[config.mk]
export PLATFORM = asap7
export DESIGN_NAME = phy_mem_ctrl
export DESIGN_NICKNAME = d
export VERILOG_FILES = /design/src/rtl/phy_mem_ctrl_pkg.sv /design/src/rtl/phy_mem_ctrl.sv
export SDC_FILE = /design/constraint.sdc
export NUM_CORES = 1
export LEC_CHECK = 0
export ABC_AREA = 1
export BUFFER_PORTS_ARGS = -buffer_cell BUFx2_ASAP7_75t_R
export CORE_ASPECT_RATIO = 0.75
export CORE_MARGIN = 1
export CORE_UTILIZATION = 39
export CORNER = BC
export DETAILED_ROUTE_END_ITERATION = 7
export HOLD_SLACK_MARGIN = 6.0
export PLACE_DENSITY = 0.7
export SETUP_SLACK_MARGIN = 20.0
export SYNTH_ARGS = -nofsm -noshare
export SYNTH_HDL_FRONTEND = slang
export SYNTH_SLANG_ARGS = --single-unit
[constraint.sdc]
# times in ps, capacitances in fF
create_clock -name clk -period 720 [get_ports clk]
set_input_delay 144 -clock clk [delete_from_list [all_inputs] [get_ports clk]]
set_output_delay 144 -clock clk [all_outputs]
set_load 1 [all_outputs]
[src/rtl/phy_mem_ctrl_pkg.sv]
// Shared definitions for the physical SRAM controller: state encoding,
// SRAM geometry and the physical address range check.
package phy_mem_ctrl_pkg;

  localparam int SRAM_ADDR_WIDTH      = 20;
  localparam int SRAM_PHYS_LIMIT_BITS = 22;
  localparam int CNT_W                = 2;

  typedef enum logic [2:0] {
    ST_IDLE     = 3'd0,
    ST_RD       = 3'd1,
    ST_WR_SETUP = 3'd2,
    ST_WR_PULSE = 3'd3,
    ST_WR_HOLD  = 3'd4,
    ST_DONE1    = 3'd5
  } memctrl_state_e;

  // Any address bit above the SRAM's 4 MiB window makes the access out-of-range.
  function automatic logic is_out_of_range(input logic [31:0] addr);
    return addr[31:SRAM_PHYS_LIMIT_BITS] != '0;
  endfunction

endpackage

[src/rtl/phy_mem_ctrl.sv]
// Physical memory controller: turns the CPU's level-held dev_mem request into
// timed asynchronous-SRAM read/write cycles. Completed requests are remembered
// by tag so a request still held after completion is not reissued.
//
// Handshake: the CPU holds addr/is_write/data_out stable while dev_mem_busy is
// high. busy is combinational and rises in the same cycle a new (untagged)
// request appears; the request is complete in the first cycle busy reads low,
// and dev_mem_data_in is valid from that cycle until the next read completes.
module phy_mem_ctrl
  import phy_mem_ctrl_pkg::*;
#(
  parameter int READ_CYCLES  = 2,
  parameter int WRITE_CYCLES = 2
) (
  input  logic        clk,
  input  logic        rst,
  input  logic [31:0] dev_mem_addr,
  input  logic [31:0] dev_mem_data_out,
  input  logic        dev_mem_is_write,
  output logic [31:0] dev_mem_data_in,
  output logic        dev_mem_busy,
  output logic [SRAM_ADDR_WIDTH-1:0] sram_addr,
  input  logic [31:0] sram_dq_in,
  output logic [31:0] sram_dq_out,
  output logic        sram_dq_oe,
  output logic        sram_ce_n,
  output logic        sram_oe_n,
  output logic        sram_we_n
);

  localparam logic [CNT_W-1:0] RD_CNT_INIT = CNT_W'(READ_CYCLES - 1);
  localparam logic [CNT_W-1:0] WR_CNT_INIT = CNT_W'(WRITE_CYCLES - 1);

  memctrl_state_e   state, state_next;
  logic [CNT_W-1:0] cnt, cnt_next;

  // Tag of the access in flight and of the last completed access.
  logic [31:0] lat_addr;
  logic [31:0] lat_data;
  logic        lat_is_write;
  logic [31:0] done_addr;
  logic [31:0] done_data;
  logic        done_is_write;
  logic        done_valid;

  logic new_request;
  logic latch_req;
  logic complete;
  logic capture_rd;
  logic zero_rd;

  // A request is new unless it matches the last completed tag exactly;
  // write data only takes part in the tag for writes.
  always_comb begin
    new_request = !done_valid
               || (dev_mem_addr != done_addr)
               || (dev_mem_is_write != done_is_write)
               || (dev_mem_is_write && (dev_mem_data_out != done_data));
  end

  assign dev_mem_busy = new_request || (state != ST_IDLE);

  // Next-state and per-cycle control decode.
  always_comb begin
    state_next = state;
    cnt_next   = cnt;
    latch_req  = 1'b0;
    complete   = 1'b0;
    capture_rd = 1'b0;
    zero_rd    = 1'b0;
    case (state)
      ST_IDLE: begin
        if (new_request) begin
          latch_req = 1'b1;
          if (is_out_of_range(dev_mem_addr)) begin
            state_next = ST_DONE1;
          end else if (dev_mem_is_write) begin
            state_next = ST_WR_SETUP;
          end else begin
            state_next = ST_RD;
            cnt_next   = RD_CNT_INIT;
          end
        end
      end
      ST_RD: begin
        if (cnt == '0) begin
          capture_rd = 1'b1;
          complete   = 1'b1;
          state_next = ST_IDLE;
        end else begin
          cnt_next = cnt - 1'b1;
        end
      end
      ST_WR_SETUP: begin
        state_next = ST_WR_PULSE;
        cnt_next   = WR_CNT_INIT;
      end
      ST_WR_PULSE: begin
        if (cnt == '0) begin
          state_next = ST_WR_HOLD;
        end else begin
          cnt_next = cnt - 1'b1;
        end
      end
      ST_WR_HOLD: begin
        complete   = 1'b1;
        state_next = ST_IDLE;
      end
      ST_DONE1: begin
        complete   = 1'b1;
        zero_rd    = !lat_is_write;
        state_next = ST_IDLE;
      end
      default: begin
        state_next = ST_IDLE;
      end
    endcase
  end

  // State register and cycle counter.
  always_ff @(posedge clk or posedge rst) begin
    if (rst) begin
      state <= ST_IDLE;
      cnt   <= '0;
    end else begin
      state <= state_next;
      cnt   <= cnt_next;
    end
  end

  // Latch the accepted request tag and record it as done on completion.
  always_ff @(posedge clk or posedge rst) begin
    if (rst) begin
      lat_addr      <= '0;
      lat_data      <= '0;
      lat_is_write  <= 1'b0;
      done_addr     <= '0;
      done_data     <= '0;
      done_is_write <= 1'b0;
      done_valid    <= 1'b0;
    end else begin
      if (latch_req) begin
        lat_addr     <= dev_mem_addr;
        lat_data     <= dev_mem_data_out;
        lat_is_write <= dev_mem_is_write;
      end
      if (complete) begin
        done_addr     <= lat_addr;
        done_data     <= lat_data;
        done_is_write <= lat_is_write;
        done_valid    <= 1'b1;
      end
    end
  end

  // Read data register: SRAM data on a real read, zero on an out-of-range read.
  always_ff @(posedge clk or posedge rst) begin
    if (rst) begin
      dev_mem_data_in <= '0;
    end else if (capture_rd) begin
      dev_mem_data_in <= sram_dq_in;
    end else if (zero_rd) begin
      dev_mem_data_in <= '0;
    end
  end

  // SRAM pins registered from the next state so strobes are glitch-free and
  // address/data only move when leaving IDLE.
  always_ff @(posedge clk or posedge rst) begin
    if (rst) begin
      sram_addr   <= '0;
      sram_dq_out <= '0;
      sram_dq_oe  <= 1'b0;
      sram_ce_n   <= 1'b1;
      sram_oe_n   <= 1'b1;
      sram_we_n   <= 1'b1;
    end else begin
      if (latch_req) begin
        sram_addr <= dev_mem_addr[SRAM_PHYS_LIMIT_BITS-1:2];
        if (dev_mem_is_write) begin
          sram_dq_out <= dev_mem_data_out;
        end
      end
      sram_ce_n  <= !(state_next inside {ST_RD, ST_WR_SETUP, ST_WR_PULSE, ST_WR_HOLD});
      sram_oe_n  <= !(state_next == ST_RD);
      sram_we_n  <= !(state_next == ST_WR_PULSE);
      sram_dq_oe <= state_next inside {ST_WR_SETUP, ST_WR_PULSE, ST_WR_HOLD};
    end
  end

endmodule

After elaboration in Yosys (flattened, before gate mapping)
Cells that the tools add are included.

storage, ports and cells
  logic and storage cells = 74
  register bits = 224
  input bits = 99
  output and inout bits = 89

cells by class
  mux-type cells = 19
  add/sub/neg operators = 1
  reductions and logical operators = 22
  equality and inequality tests = 16

operator list
  kind                   count
  $mux W32               2
  $ne A32 B32 Y1         2
  $eq A3 B2 Y1 const B   4
  $mux W3                4
  $pmux W3 S4            1
  $mux W2                5
  $reduce_bool A10 Y1    1
  $eq A3 B3 Y1 const B   3
  $reduce_bool A3 Y1     3
  $ne A2 B2 Y1 const B   4
  $eq A3 B1 Y1 const B   2
  $pmux W2 S3            1
  $logic_not A1 Y1       5
  $mux W1                5
  $reduce_and A5 Y1      1
  $logic_or A1 B1 Y1     4
  $reduce_bool A4 Y1     1
  $reduce_or A2 Y1       2
  $logic_not A3 Y1       1
  $logic_not A2 Y1       1
  $pmux W1 S2            1
  $reduce_and A2 Y1      1
  $reduce_bool A2 Y1     1
  $sub A2 B1 Y2 const B  1
  2 further kinds        2

Depth between registers and ports, before layout
Gate-level depths: netlist of the first run.

  word-level depth = 9
  gate-level depth with buffers = 13
  depth with buffers taken out = 12

Worst setup path before layout of the first run
OpenSTA, ideal clock, no wires.

  path kind = input to output
  from = input dev_mem_is_write
  to = output dev_mem_busy
  arrival = 269.7 ps
  required time = 576.0 ps
  cell stages on the path = 10
  path buffers = 1
  setup slack = 306.3 ps
  cells stage by stage = BUFx2 INVx3 NOR2x1 NAND2x1 NOR2x1 NAND2x1 NOR3x1 OAI21x1 INVx1 NAND2x1

on the way
  word-level cells in the longest chain between the ends = 4
  elaborated cells on any way between the ends = 5
  those cells by class = eq/ne (1); reduce/logical (4)

ends and longest elaborated chain
  what                  line                RTL
  from (decl)           phy_mem_ctrl.sv:19  input logic dev_mem_is_write,
  $ne A1 B1 Y1          phy_mem_ctrl.sv:57  || (dev_mem_is_write != done_is_write)
  $logic_or A1 B1 Y1    phy_mem_ctrl.sv:57
  $logic_or A1 B1 Y1 *  phy_mem_ctrl.sv:58  || (dev_mem_is_write && (dev_mem_data_out != done_data));
  $logic_or A1 B1 Y1 *  phy_mem_ctrl.sv:61  assign dev_mem_busy = new_request || (state != ST_IDLE);
  to (decl)             phy_mem_ctrl.sv:21  output logic dev_mem_busy,

Every way passes the cells marked *; elsewhere a longest branch is shown, timed or not.

Final worst setup path of the first run
  from = register state[0]
  to = register done_addr[4]

on the way
  word-level cells in the longest chain between the ends = 3
  elaborated cells on any way between the ends = 5
  those cells by class = eq/ne (3); mux (1); reduce/logical (1)

ends and longest elaborated chain
  what                        line                 RTL
  from (decl)                 phy_mem_ctrl.sv:34   memctrl_state_e state, state_next;
  from (signal assigned)      phy_mem_ctrl.sv:126  state <= state_next;
  $eq A3 B3 Y1                phy_mem_ctrl.sv:71   case (state)
  $reduce_or A2 Y1 (no line)  -
  $pmux W1 S2 *               phy_mem_ctrl.sv:71
  to (signal assigned)        phy_mem_ctrl.sv:148  done_addr <= lat_addr;
  to (decl)                   phy_mem_ctrl.sv:41   logic [31:0] done_addr;

Marks and branches as above.
A chain may end at the register's enable or synchronous reset.

==> flow_summary.json, run 1 <==
{
  "crit_arrival_ps": 549,
  "avgSynthCellArea_um2": 0.1474,
  "grt_max_degree": 80,
  "critPathRequiredTime_ps": 768,
  "fin_util": 0.4671,
  "ys_top_cells_by_area": "DFFASRHQNx1 (49%), NAND2x1 (9.3%), NOR2x1 (7.1%)",
  "die_x_um": 25.12,
  "grt.m4_usage": 0.02149,
  "pre_cts_ws_ps": 229.6,
  "multi_input_area_um2": 67.99,
  "fin_nets": 1505,
  "r2r_slack_ps": 219,
  "r2r-start": "state[0]",
  "grt_util_m3": 0.1410,
  "nFillCells": 1957,
  "cts_tree": "done",
  "post_cts_resized": 0,
  "final_cell_mix": "DFFASRHQNx1 (204), TIEHIx1 (204), BUFx2 (189)",
  "die_area_um2": 485.8,
  "area_growth_pct": 17.19,
  "grt.total_usage": 0.08075,
  "wl_m2_um": 1389,
  "first_pass_iters": 3,
  "vdd_drop_max_uv": 2268,
  "syn_area_um2": 156.3,
  "yosysWarnings": 1,
  "hold_buffers": 0,
  "min_to": "done_data[21]",
  "start_util": 0.3986,
  "yosysSeqAreaShare": 0.4946,
  "cp_common_cell": "INVx1",
  "clock-root-buffer": "BUFx8",
  "post-cts-setup-buffer-count": 0,
  "max_freq_mhz": 1996,
  "reg2reg_depth": 8,
  "cp_slowest_cell": "INVx1",
  "gp_congestion": 0.5518,
  "fin_crit_sh": 0.6959,
  "start_kind": "flip-flop",
  "num_vias": 10330,
  "min-delay-start": "lat_data[21]",
  "skew_ps": 6.531,
  "coreArea_um2": 392.2,
  "vias_per_cell": 6.714,
  "antenna_left": 0,
  "rows": 63,
  "ys_types": 29,
  "power-per-cell-area_nw_per_um2": 4556,
  "drc": 0,
  "die_y_um": 19.34,
  "critPathMaxFanout": 54,
  "tns_ps": 0,
  "slew_headroom": 0.1631,
  "total_leakage_power_nw": 85.48,
  "whs_ps": 34.57,
  "cts_buffer_depth": 3,
  "cts_buffers": 13,
  "gr-total-overflow": 0,
  "maxCapViolations": 0,
  "cp_cell_sequence": "INVx1 -> AND3x1 -> NOR2x1 -> INVx1 -> NAND2x2 -> BUFx3 -> NAND2x1 -> OA21x2",
  "period_minus_slack_ps": 501.1,
  "critPathKind": "reg2reg",
  "synthesis.instances": 1061,
  "grt_pass1_vias": 9442,
  "clkLatencyLatePin_ps": 64,
  "seqCellArea_um2": 77.33,
  "cp.buffers_inverters": 3,
  "crit_path_end_kind": "flip-flop",
  "grt_pass1_wl_um": 5106,
  "htreeDepth": 1,
  "gr-usage-m2": 0.2155,
  "clk_pin_slew_ps": 16,
  "finalSetupViolCount": 0,
  "yosysTopAreaCell": "DFFASRHQNx1",
  "grt_busiest_layer": "M2",
  "synth-seq-cells": 204,
  "route.m4.wl_um": 337,
  "hold_depth": 1,
  "synth.top_cell.area_share": 0.4946,
  "totalWireLength_um": 3271,
  "pin_count": 188,
  "m3_length_um": 1391,
  "drt_iter0_markers": 291,
  "port_buffers": 187,
  "slew_violations": 0,
  "drive_gt1_frac": 0.2258,
  "crit_family": "buffers and inverters",
  "antennaDiodeCount": 0,
  "reg2reg_to": "done_addr[4]",
  "setup_slack_ps": 218.9,
  "status": "finished clean",
  "hold_viol": 0,
  "dpl.hpwl_um": 2336,
  "cts_sinks": 204,
  "rsz0062_at_grt": "false",
  "drt-wirelength-per-cell_um": 2.125,
  "hold_path_class": "reg2reg",
  "worst_pin_slew_ps": 267.8,
  "slowest_delay_ps": 112
}
cells in the mapped netlist:
master / count
AND4x1: 1
INVx2: 1
AOI211x1: 1
AO22x1: 32
OR2x2: 9
AOI21x1: 18
INVx3: 2
XNOR2x2: 16
NOR2x1: 126
BUFx4f: 1
AND2x2: 6
INVx1: 120
OAI21x1: 83
DFFASRHQNx1: 204
AO21x2: 10
TIEHIx1: 1
OR5x1: 1
AND3x1: 24
NAND2x1: 166
NAND3x1: 4
BUFx6f: 7
NOR3x1: 3
OAI22x1: 5
BUFx2: 55
AO21x1: 99
OR4x1: 5
OA21x2: 17
BUFx3: 5
XOR2x2: 39
per-stage QoR:
stage | instance area (um2) | instances | total power [mW]
after floorplan | 165.2 | 1264 | 0.4704
after global placement | 177.8 | 1516 | 0.5027
after detailed placement | 178.1 | 1517 | 0.5039
after CTS | 183.2 | 1539 | 0.8399
after global routing | 183.2 | 1539 | 0.8603
final | 183.2 | 1539 | 0.8347
how the worst max path moves through the flow:
stage	cells after the start	endpoint	start	slack, ps
4_1_cts	11	dev_mem_busy	dev_mem_is_write	230
3_5_place_dp	11	dev_mem_busy	dev_mem_is_write	230
5_1_grt	8	done_addr[2]	state[0]	196
3_3_place_gp	10	sram_dq_out[3]	dev_mem_is_write	234
2_1_floorplan	1	sram_ce_n	rst	46
6_report	8	done_addr[4]	state[0]	219
registers in the layout, indices dropped and copies added (netlist names), 2 cells and up:
| signal | cells |
|---|---|
| lat_addr | 32 |
| sram_dq_out | 32 |
| done_data | 32 |
| state | 3 |
| cnt | 2 |
| lat_data | 32 |
| done_addr | 32 |
| dev_mem_data_in | 32 |
report_power, final:
part	switching, mW	leakage, nW	internal (mW)	total [mW]
clock	0.159	4.78	0.179	0.338
sequential	0.0163	23.5	0.338	0.355
combinational	0.0791	57.2	0.0630	0.142
total	0.255	85.5	0.580	0.835
layer usage:
metal,part of all wire,up-vias
M1,-,3831
M2,0.42,5761
M3,0.43,622
M4,0.10,119
M5,0.047,0
M6,0,0
M7,0,-
kinds of logic (layout without fill, tap and decap cells):
kind of cell | Yosys count | in the layout | synth area share
simple gates | 345 | 345 | 0.1971
buf+inv | 191 | 340 | 0.07060
xor+xnor | 55 | 55 | 0.05642
other cells | 1 | 204 | 0.0002798
compound gates | 265 | 265 | 0.1810
flops | 204 | 204 | 0.4946
worst reg2reg max path: stages, from the launching register on:
cell and delay [ps]:
DFFASRHQNx1 47, INVx1 15, AND3x1 31, NOR2x1 14, INVx1 112, NAND2x2 116, BUFx3 76, NAND2x1 57
OA21x2 19
cell type report:
class / instances / share of cell area
Tap cell: 126 / 0.02005
Tie cell: 204 / 0.04870
Clock inverter: 4 / 0.003342
Multi-Input combinational cell: 665 / 0.3711
Inverter: 123 / 0.02992
Clock buffer: 18 / 0.02467
Timing Repair Buffer: 195 / 0.08014
Sequential cell: 204 / 0.4221
No activity file was read; power rests on OpenSTA's default activity.
==> run 2, diff against run 1 <==
- PLACE_DENSITY: 0.7 -> 0.72
- clock period: 720 -> 440 ps (I/O delays scaled with it)
==> run 2 against run 1 <==
Combinational power increased by 65%; worst setup slack got worse by 120 ps; flip-flop and latch count unchanged; core utilization about the same; sequential power increased by 63%; cell area about the same; critical path type is now reg2out.
==> flow_summary.json, run 2 (same netlist as run 1, synthesis figures left out) <==
{
  "gr-total-overflow": 0,
  "cp_common_cell": "NAND2x1",
  "hold_viol": 0,
  "skew_ps": 6.090,
  "first_pass_iters": 4,
  "fin_crit_sh": 0.7813,
  "seqCellArea_um2": 77.33,
  "tns_ps": 0,
  "crit_arrival_ps": 256,
  "nFillCells": 1952,
  "seq_power_share": 0.428,
  "pwr-share-comb": 0.173,
  "clock-root-buffer": "BUFx8",
  "setup_slack_ps": 96.23,
  "power-per-cell-area_nw_per_um2": 7403,
  "fin_nets": 1508,
  "start_util": 0.3986,
  "worst_pin_slew_ps": 190.6,
  "port_buffers": 187,
  "antennaDiodeCount": 0,
  "cp_cell_sequence": "NAND2x1 -> NAND2x1 -> NOR2x1 -> NAND2x1 -> NOR2x1 -> NAND2x1 -> NOR3x1 -> OAI21x1 -> INVx1 -> NAND2x1 -> BUFx2",
  "p_switching_uw": 407.6,
  "slowest_delay_ps": 55,
  "crit_path_end_kind": "output port",
  "maxCapViolations": 0,
  "cts_buffer_depth": 3,
  "area_growth_pct": 17.10,
  "vias_per_cell": 6.771,
  "cts_tree": "done",
  "drc": 0,
  "critPathMaxFanout": 4,
  "gp_congestion": 0.5674,
  "critPathKind": "reg2out",
  "pre_cts_ws_ps": 103.5,
  "cts_buffers": 13,
  "vdd_drop_max_uv": 3883,
  "status": "finished clean",
  "grt_pass1_wl_um": 5176,
  "hold_buffers": 0,
  "p_int_uw": 947.7,
  "drt-wirelength-per-cell_um": 2.170,
  "multi_input_area_um2": 67.99,
  "die_y_um": 19.34,
  "slew_headroom": 0.4043,
  "cts_sinks": 204,
  "post_cts_resized": 0,
  "die_area_um2": 485.8,
  "netSwitchingFraction": 0.3008,
  "cp_slowest_cell": "DFFASRHQNx1",
  "dpl.hpwl_um": 2395,
  "drive_gt1_frac": 0.2269,
  "max_freq_mhz": 2909,
  "grt_max_degree": 73,
  "period_minus_slack_ps": 343.8,
  "clkPwrFrac": 0.399,
  "num_vias": 10430,
  "fin_util": 0.4668,
  "hold_path_class": "reg2reg",
  "grt.total_usage": 0.08262,
  "start_kind": "flip-flop",
  "grt_pass1_vias": 9560,
  "coreArea_um2": 392.2,
  "rows": 63,
  "drt_iter0_markers": 172,
  "finalSetupViolCount": 0,
  "htreeDepth": 1,
  "pin_count": 188,
  "total_leakage_power_nw": 85.30,
  "clkLatencyLatePin_ps": 62,
  "critPathRequiredTime_ps": 352,
  "antenna_left": 0,
  "die_x_um": 25.12,
  "totalWireLength_um": 3344,
  "final_cell_mix": "DFFASRHQNx1 (204), TIEHIx1 (204), BUFx2 (188)",
  "slew_violations": 0,
  "rsz0062_at_grt": "false",
  "post-cts-setup-buffer-count": 0,
  "clk_pin_slew_ps": 15
}
[run 2: changes by cell type in the layout (fill, tap and decap cells not counted)]
cell       previous run  this run
BUFx2               189       188
BUFx6f                3         4
INVx3                 5         2
INVx4                 0         3
BUFx8                 4         6
INVx5                 0         1
INVx8                 1         0
BUFx12f               1         0
BUFx12                2         1
CKINVDCx8             1         0
BUFx3                 4         7
[run 2: path summary, 6_finish.rpt]
check                                    from             endpoint  slack [ps]  cells past startpoint
worst max-delay path            done_data[30]         dev_mem_busy          96                     11
worst min-delay path             lat_data[12]        done_data[12]          35                      1
worst max register to register       state[1]          lat_data[2]         128                      6
worst min register to register   lat_data[12]        done_data[12]          35                      1
max in group asynchronous                 rst        done_addr[14]         286                      3
min in group asynchronous                 rst  dev_mem_data_in[26]          51                      2
[run 2: final cells by class]
type | instances | area share
Tap cell | 126 | 0.02007
Clock inverter | 3 | 0.001513
Multi-Input combinational cell | 665 | 0.3713
Tie cell | 204 | 0.04874
Timing Repair Buffer | 198 | 0.08099
Inverter | 123 | 0.03002
Clock buffer | 18 | 0.02493
Sequential cell | 204 | 0.4224
[run 2: metrics by stage]
stage	std cells	area (um2)	total power, mW	hold slack [ps]
global placement	1520	178.2	0.8232	38.44
finish	1541	183.1	1.355	35.39
floorplan	1264	165.2	0.7655	38.16
CTS	1541	183.1	1.365	35.84
detailed placement	1520	178.2	0.8253	38.80
global route	1541	183.1	1.397	36.85
[run 2: worst max-delay path, delay by kind of cell, from the launching register on]
kind	cells	cell delay, ps
AOI/OAI and AO/OA	1	13
buffers and inverters	2	29
DFF	1	55
and+or+nand+nor	8	94
[run 2: power by group through the flow]
| stage | Clock, mW | Combinational [mW] | Sequential [mW] |
|---|---|---|---|
| floorplan | 0 | 0.173 | 0.592 |
| global placement | 0 | 0.232 | 0.591 |
| detailed placement | 0 | 0.234 | 0.591 |
| CTS | 0.550 | 0.235 | 0.581 |
| global route | 0.569 | 0.247 | 0.582 |
| finish | 0.541 | 0.234 | 0.580 |
[run 2: per-layer routing]
metal | track usage | vias to the layer above | routed length [um]
M1 | - | 3836 | -
M2 | 0.2162 | 5845 | 1415
M3 | 0.1488 | 636 | 1443
M4 | 0.02322 | 117 | 343
M5 | 0.01902 | 0 | 142
M6 | 0 | 0 | 0
M7 | 0 | - | 0
==> run 3, diff against run 2 <==
- ABC_AREA: 1 -> 0
- PLACE_DENSITY: 0.72 -> 0.73
- clock period: 440 -> 280 ps (I/O delays scaled with it)
==> run 3 against run 2 <==
The flow now finishes with violations (setup timing); non-clock buffer count increased by 130; total power increased by 60%; cell count decreased by 2.9%; global-route usage increased by 0.76 points; cell area increased by 1.0%; synthesized area decreased by 9.0%; first-iteration DRC count increased by 15%; highest routed layer unchanged; sequential power increased by 58%; critical path type unchanged; die area decreased by 8.2%; largest power group unchanged.
==> flow_summary.json, run 3 <==
{
  "coreArea_um2": 356.0,
  "dpl.hpwl_um": 2395,
  "drc": 0,
  "syn_area_um2": 142.2,
  "synth-xor-area-share": 0.04654,
  "reg2reg_depth": 11,
  "max_freq_mhz": 2972,
  "synthSimpleGateAreaFrac": 0.1368,
  "synth.most_common_cell": "DFFASRHQNx1",
  "ys_top_cells_by_area": "DFFASRHQNx1 (54%), OA21x2 (8.7%), NAND2x1 (4.4%)",
  "final_cell_area_um2": 185.0,
  "whs_ps": 8.311,
  "yosysSeqAreaShare": 0.5437,
  "clock-root-buffer": "BUFx8",
  "avgSynthCellArea_um2": 0.1589,
  "cts_buffer_depth": 3,
  "async_flop_share": 1.000,
  "first_pass_iters": 4,
  "hold_path_class": "in2reg",
  "pwr-share-comb": 0.160,
  "worst_pin_slew_ps": 182.9,
  "yosysWarnings": 1,
  "status": "finished with violations",
  "route.m4.wl_um": 434,
  "total_leakage_power_nw": 98.09,
  "seq_power_share": 0.422,
  "drt-wirelength-per-cell_um": 2.264,
  "pin_count": 188,
  "fin_crit_sh": 1.202,
  "critical_path.startpoint": "done_addr[19]",
  "critPathMaxFanout": 4,
  "clkLatencyLatePin_ps": 65,
  "finalSetupViolCount": 96,
  "die_x_um": 24.05,
  "p_switching_uw": 609.2,
  "p_int_mw": 1.562,
  "start_kind": "flip-flop",
  "slew_violations": 0,
  "yosysTopAreaCell": "DFFASRHQNx1",
  "place_area_um2": 170.6,
  "critPathKind": "reg2out",
  "layout.cells.non_filler": 1497,
  "m3_length_um": 1489,
  "r2r-start": "done_data[13]",
  "grt_pass1_wl_um": 5220,
  "setup_slack_ps": -56.48,
  "skew_ps": 8.393,
  "final_cell_mix": "BUFx2 (219), DFFASRHQNx1 (204), TIEHIx1 (204)",
  "clkPwrFrac": 0.419,
  "antennaDiodeCount": 0,
  "die_area_um2": 445.9,
  "slew_headroom": 0.4283,
  "period_minus_slack_ps": 336.5,
  "drive_gt1_frac": 0.3914,
  "hold_viol": 0,
  "maxCapViolations": 0,
  "num_vias": 10570,
  "totalWireLength_um": 3389,
  "synth_compound_area_frac": 0.2054,
  "synth.top_cell.area_share": 0.5437,
  "layout_commonest_cell": "BUFx2",
  "hold_depth": 2,
  "synth-seq-cells": 204,
  "gp_congestion": 0.5669,
  "min-delay-start": "dev_mem_data_out[1]",
  "grt_max_degree": 57,
  "cts_tree": "done",
  "die_y_um": 18.54,
  "cts_buffers": 13,
  "cts_sinks": 204,
  "gr-total-overflow": 0,
  "pre_cts_ws_ps": -26.01,
  "netSwitchingFraction": 0.2805,
  "dp_cells": 1406,
  "drt_iter0_markers": 197,
  "power-per-cell-area_nw_per_um2": 11740,
  "start_util": 0.3995,
  "violations": "setup timing",
  "synth_comb_area_leader": "compound AO/OA/AOI/OAI gates",
  "ys_types": 33,
  "wl_m2_um": 1329,
  "tns_ps": -731.9,
  "htreeDepth": 1,
  "synth_fa_ha_area_frac": 0,
  "area_growth_pct": 30.03,
  "rows": 60,
  "port_buffers": 187,
  "ys_top_cells_by_count": "DFFASRHQNx1 (204), OA21x2 (121), INVx1 (94)",
  "antenna_left": 0,
  "vdd_drop_max_uv": 9530,
  "vias_per_cell": 7.063,
  "crit_arrival_ps": 280,
  "fin_nets": 1469,
  "grt.total_usage": 0.09025,
  "rsz0062_at_grt": "true",
  "synth_top_flop_cell": "DFFASRHQNx1",
  "critPathRequiredTime_ps": 224,
  "synthesis.instances": 895,
  "grt_pass1_vias": 9402,
  "crit_path_end_kind": "output port",
  "clk_pin_slew_ps": 18
}
==> run 3: changes by cell type after synthesis, sizes merged, moves of 28 or more <==
cell   previous run  this run
NOR2            126        21
OA21             17       121
NAND2           166        72
OAI21            83         3
AO21            109        51
XOR2             39         2
AOI21            18        47
INV             123        95
==> run 3: worst paths after layout <==
path	slack, ps	to
setup reg to reg	-15	lat_addr[7]
max in group asynchronous	151	sram_dq_out[22]
hold / removal	8	sram_dq_out[1]
min in group asynchronous	13	lat_data[26]
setup / recovery	-56	dev_mem_busy
hold reg to reg	40	done_valid
==> run 3: per-stage QoR <==
stage / total power [mW] / util
2_1_floorplan: 1.150 / -
3_5_place_dp: 1.261 / 0.4791
3_3_place_gp: 1.258 / 0.4791
4_1_cts: 2.179 / 0.5153
5_1_grt: 2.230 / 0.5195
6_report: 2.171 / 0.5195
==> run 3: power groups by stage <==
| stage | Clock (mW) | Combinational [mW] | Sequential [mW] |
|---|---|---|---|
| floorplan | 0 | 0.213 | 0.937 |
| global placement | 0 | 0.322 | 0.936 |
| detailed placement | 0 | 0.325 | 0.936 |
| CTS | 0.920 | 0.343 | 0.917 |
| global route | 0.950 | 0.364 | 0.916 |
| finish | 0.909 | 0.347 | 0.916 |
==> run 3: kinds of logic (layout without fill, tap and decap cells) <==
family	count (synthesis)	in the layout
compound gates	271	271
xor+xnor	40	40
buf+inv	166	445
flops	204	204
other cells	1	204
simple gates	213	213
==> run 3: worst max-delay path: stages, from the launching register on <==
cell,delay [ps]
DFFASRHQNx1,55
OAI22x1,11
OR5x1,33
OR5x1,33
OR5x1,32
AO21x1,19
OR2x2,18
BUFx3,13
==> run 3: routing by layer <==
| metal | track usage | up-vias | share of wire |
|---|---|---|---|
| M1 | - | 3708 | - |
| M2 | 0.2406 | 5889 | 0.39 |
| M3 | 0.1626 | 848 | 0.44 |
| M4 | 0.02184 | 128 | 0.13 |
| M5 | 0.02197 | 0 | 0.040 |
| M6 | 0 | 0 | 0 |
| M7 | 0 | - | 0 |
==> run 3: final cells by class <==
type                            count  area (um2)
Clock buffer                       18       4.841
Clock inverter                      4      0.6561
Fill cell                        1700       171.1
Inverter                           95       4.228
Multi-Input combinational cell    524       55.49
Sequential cell                   204       77.33
Tap cell                          120       3.499
Tie cell                          204       8.923
Timing Repair Buffer              328       29.99
==> run 3: what timing repair did <==
| action | CTS | global route |
|---|---|---|
| setup buffers | 19 | 6 |
| pin swaps | 14 | 7 |
| cloned | 11 | 0 |
| endpoints found under the hold margin | 25 | 8 |
| endpoints found under the setup margin | 98 | 102 |
| hold buffers | 25 | 8 |
| resized for setup | 49 | 6 |
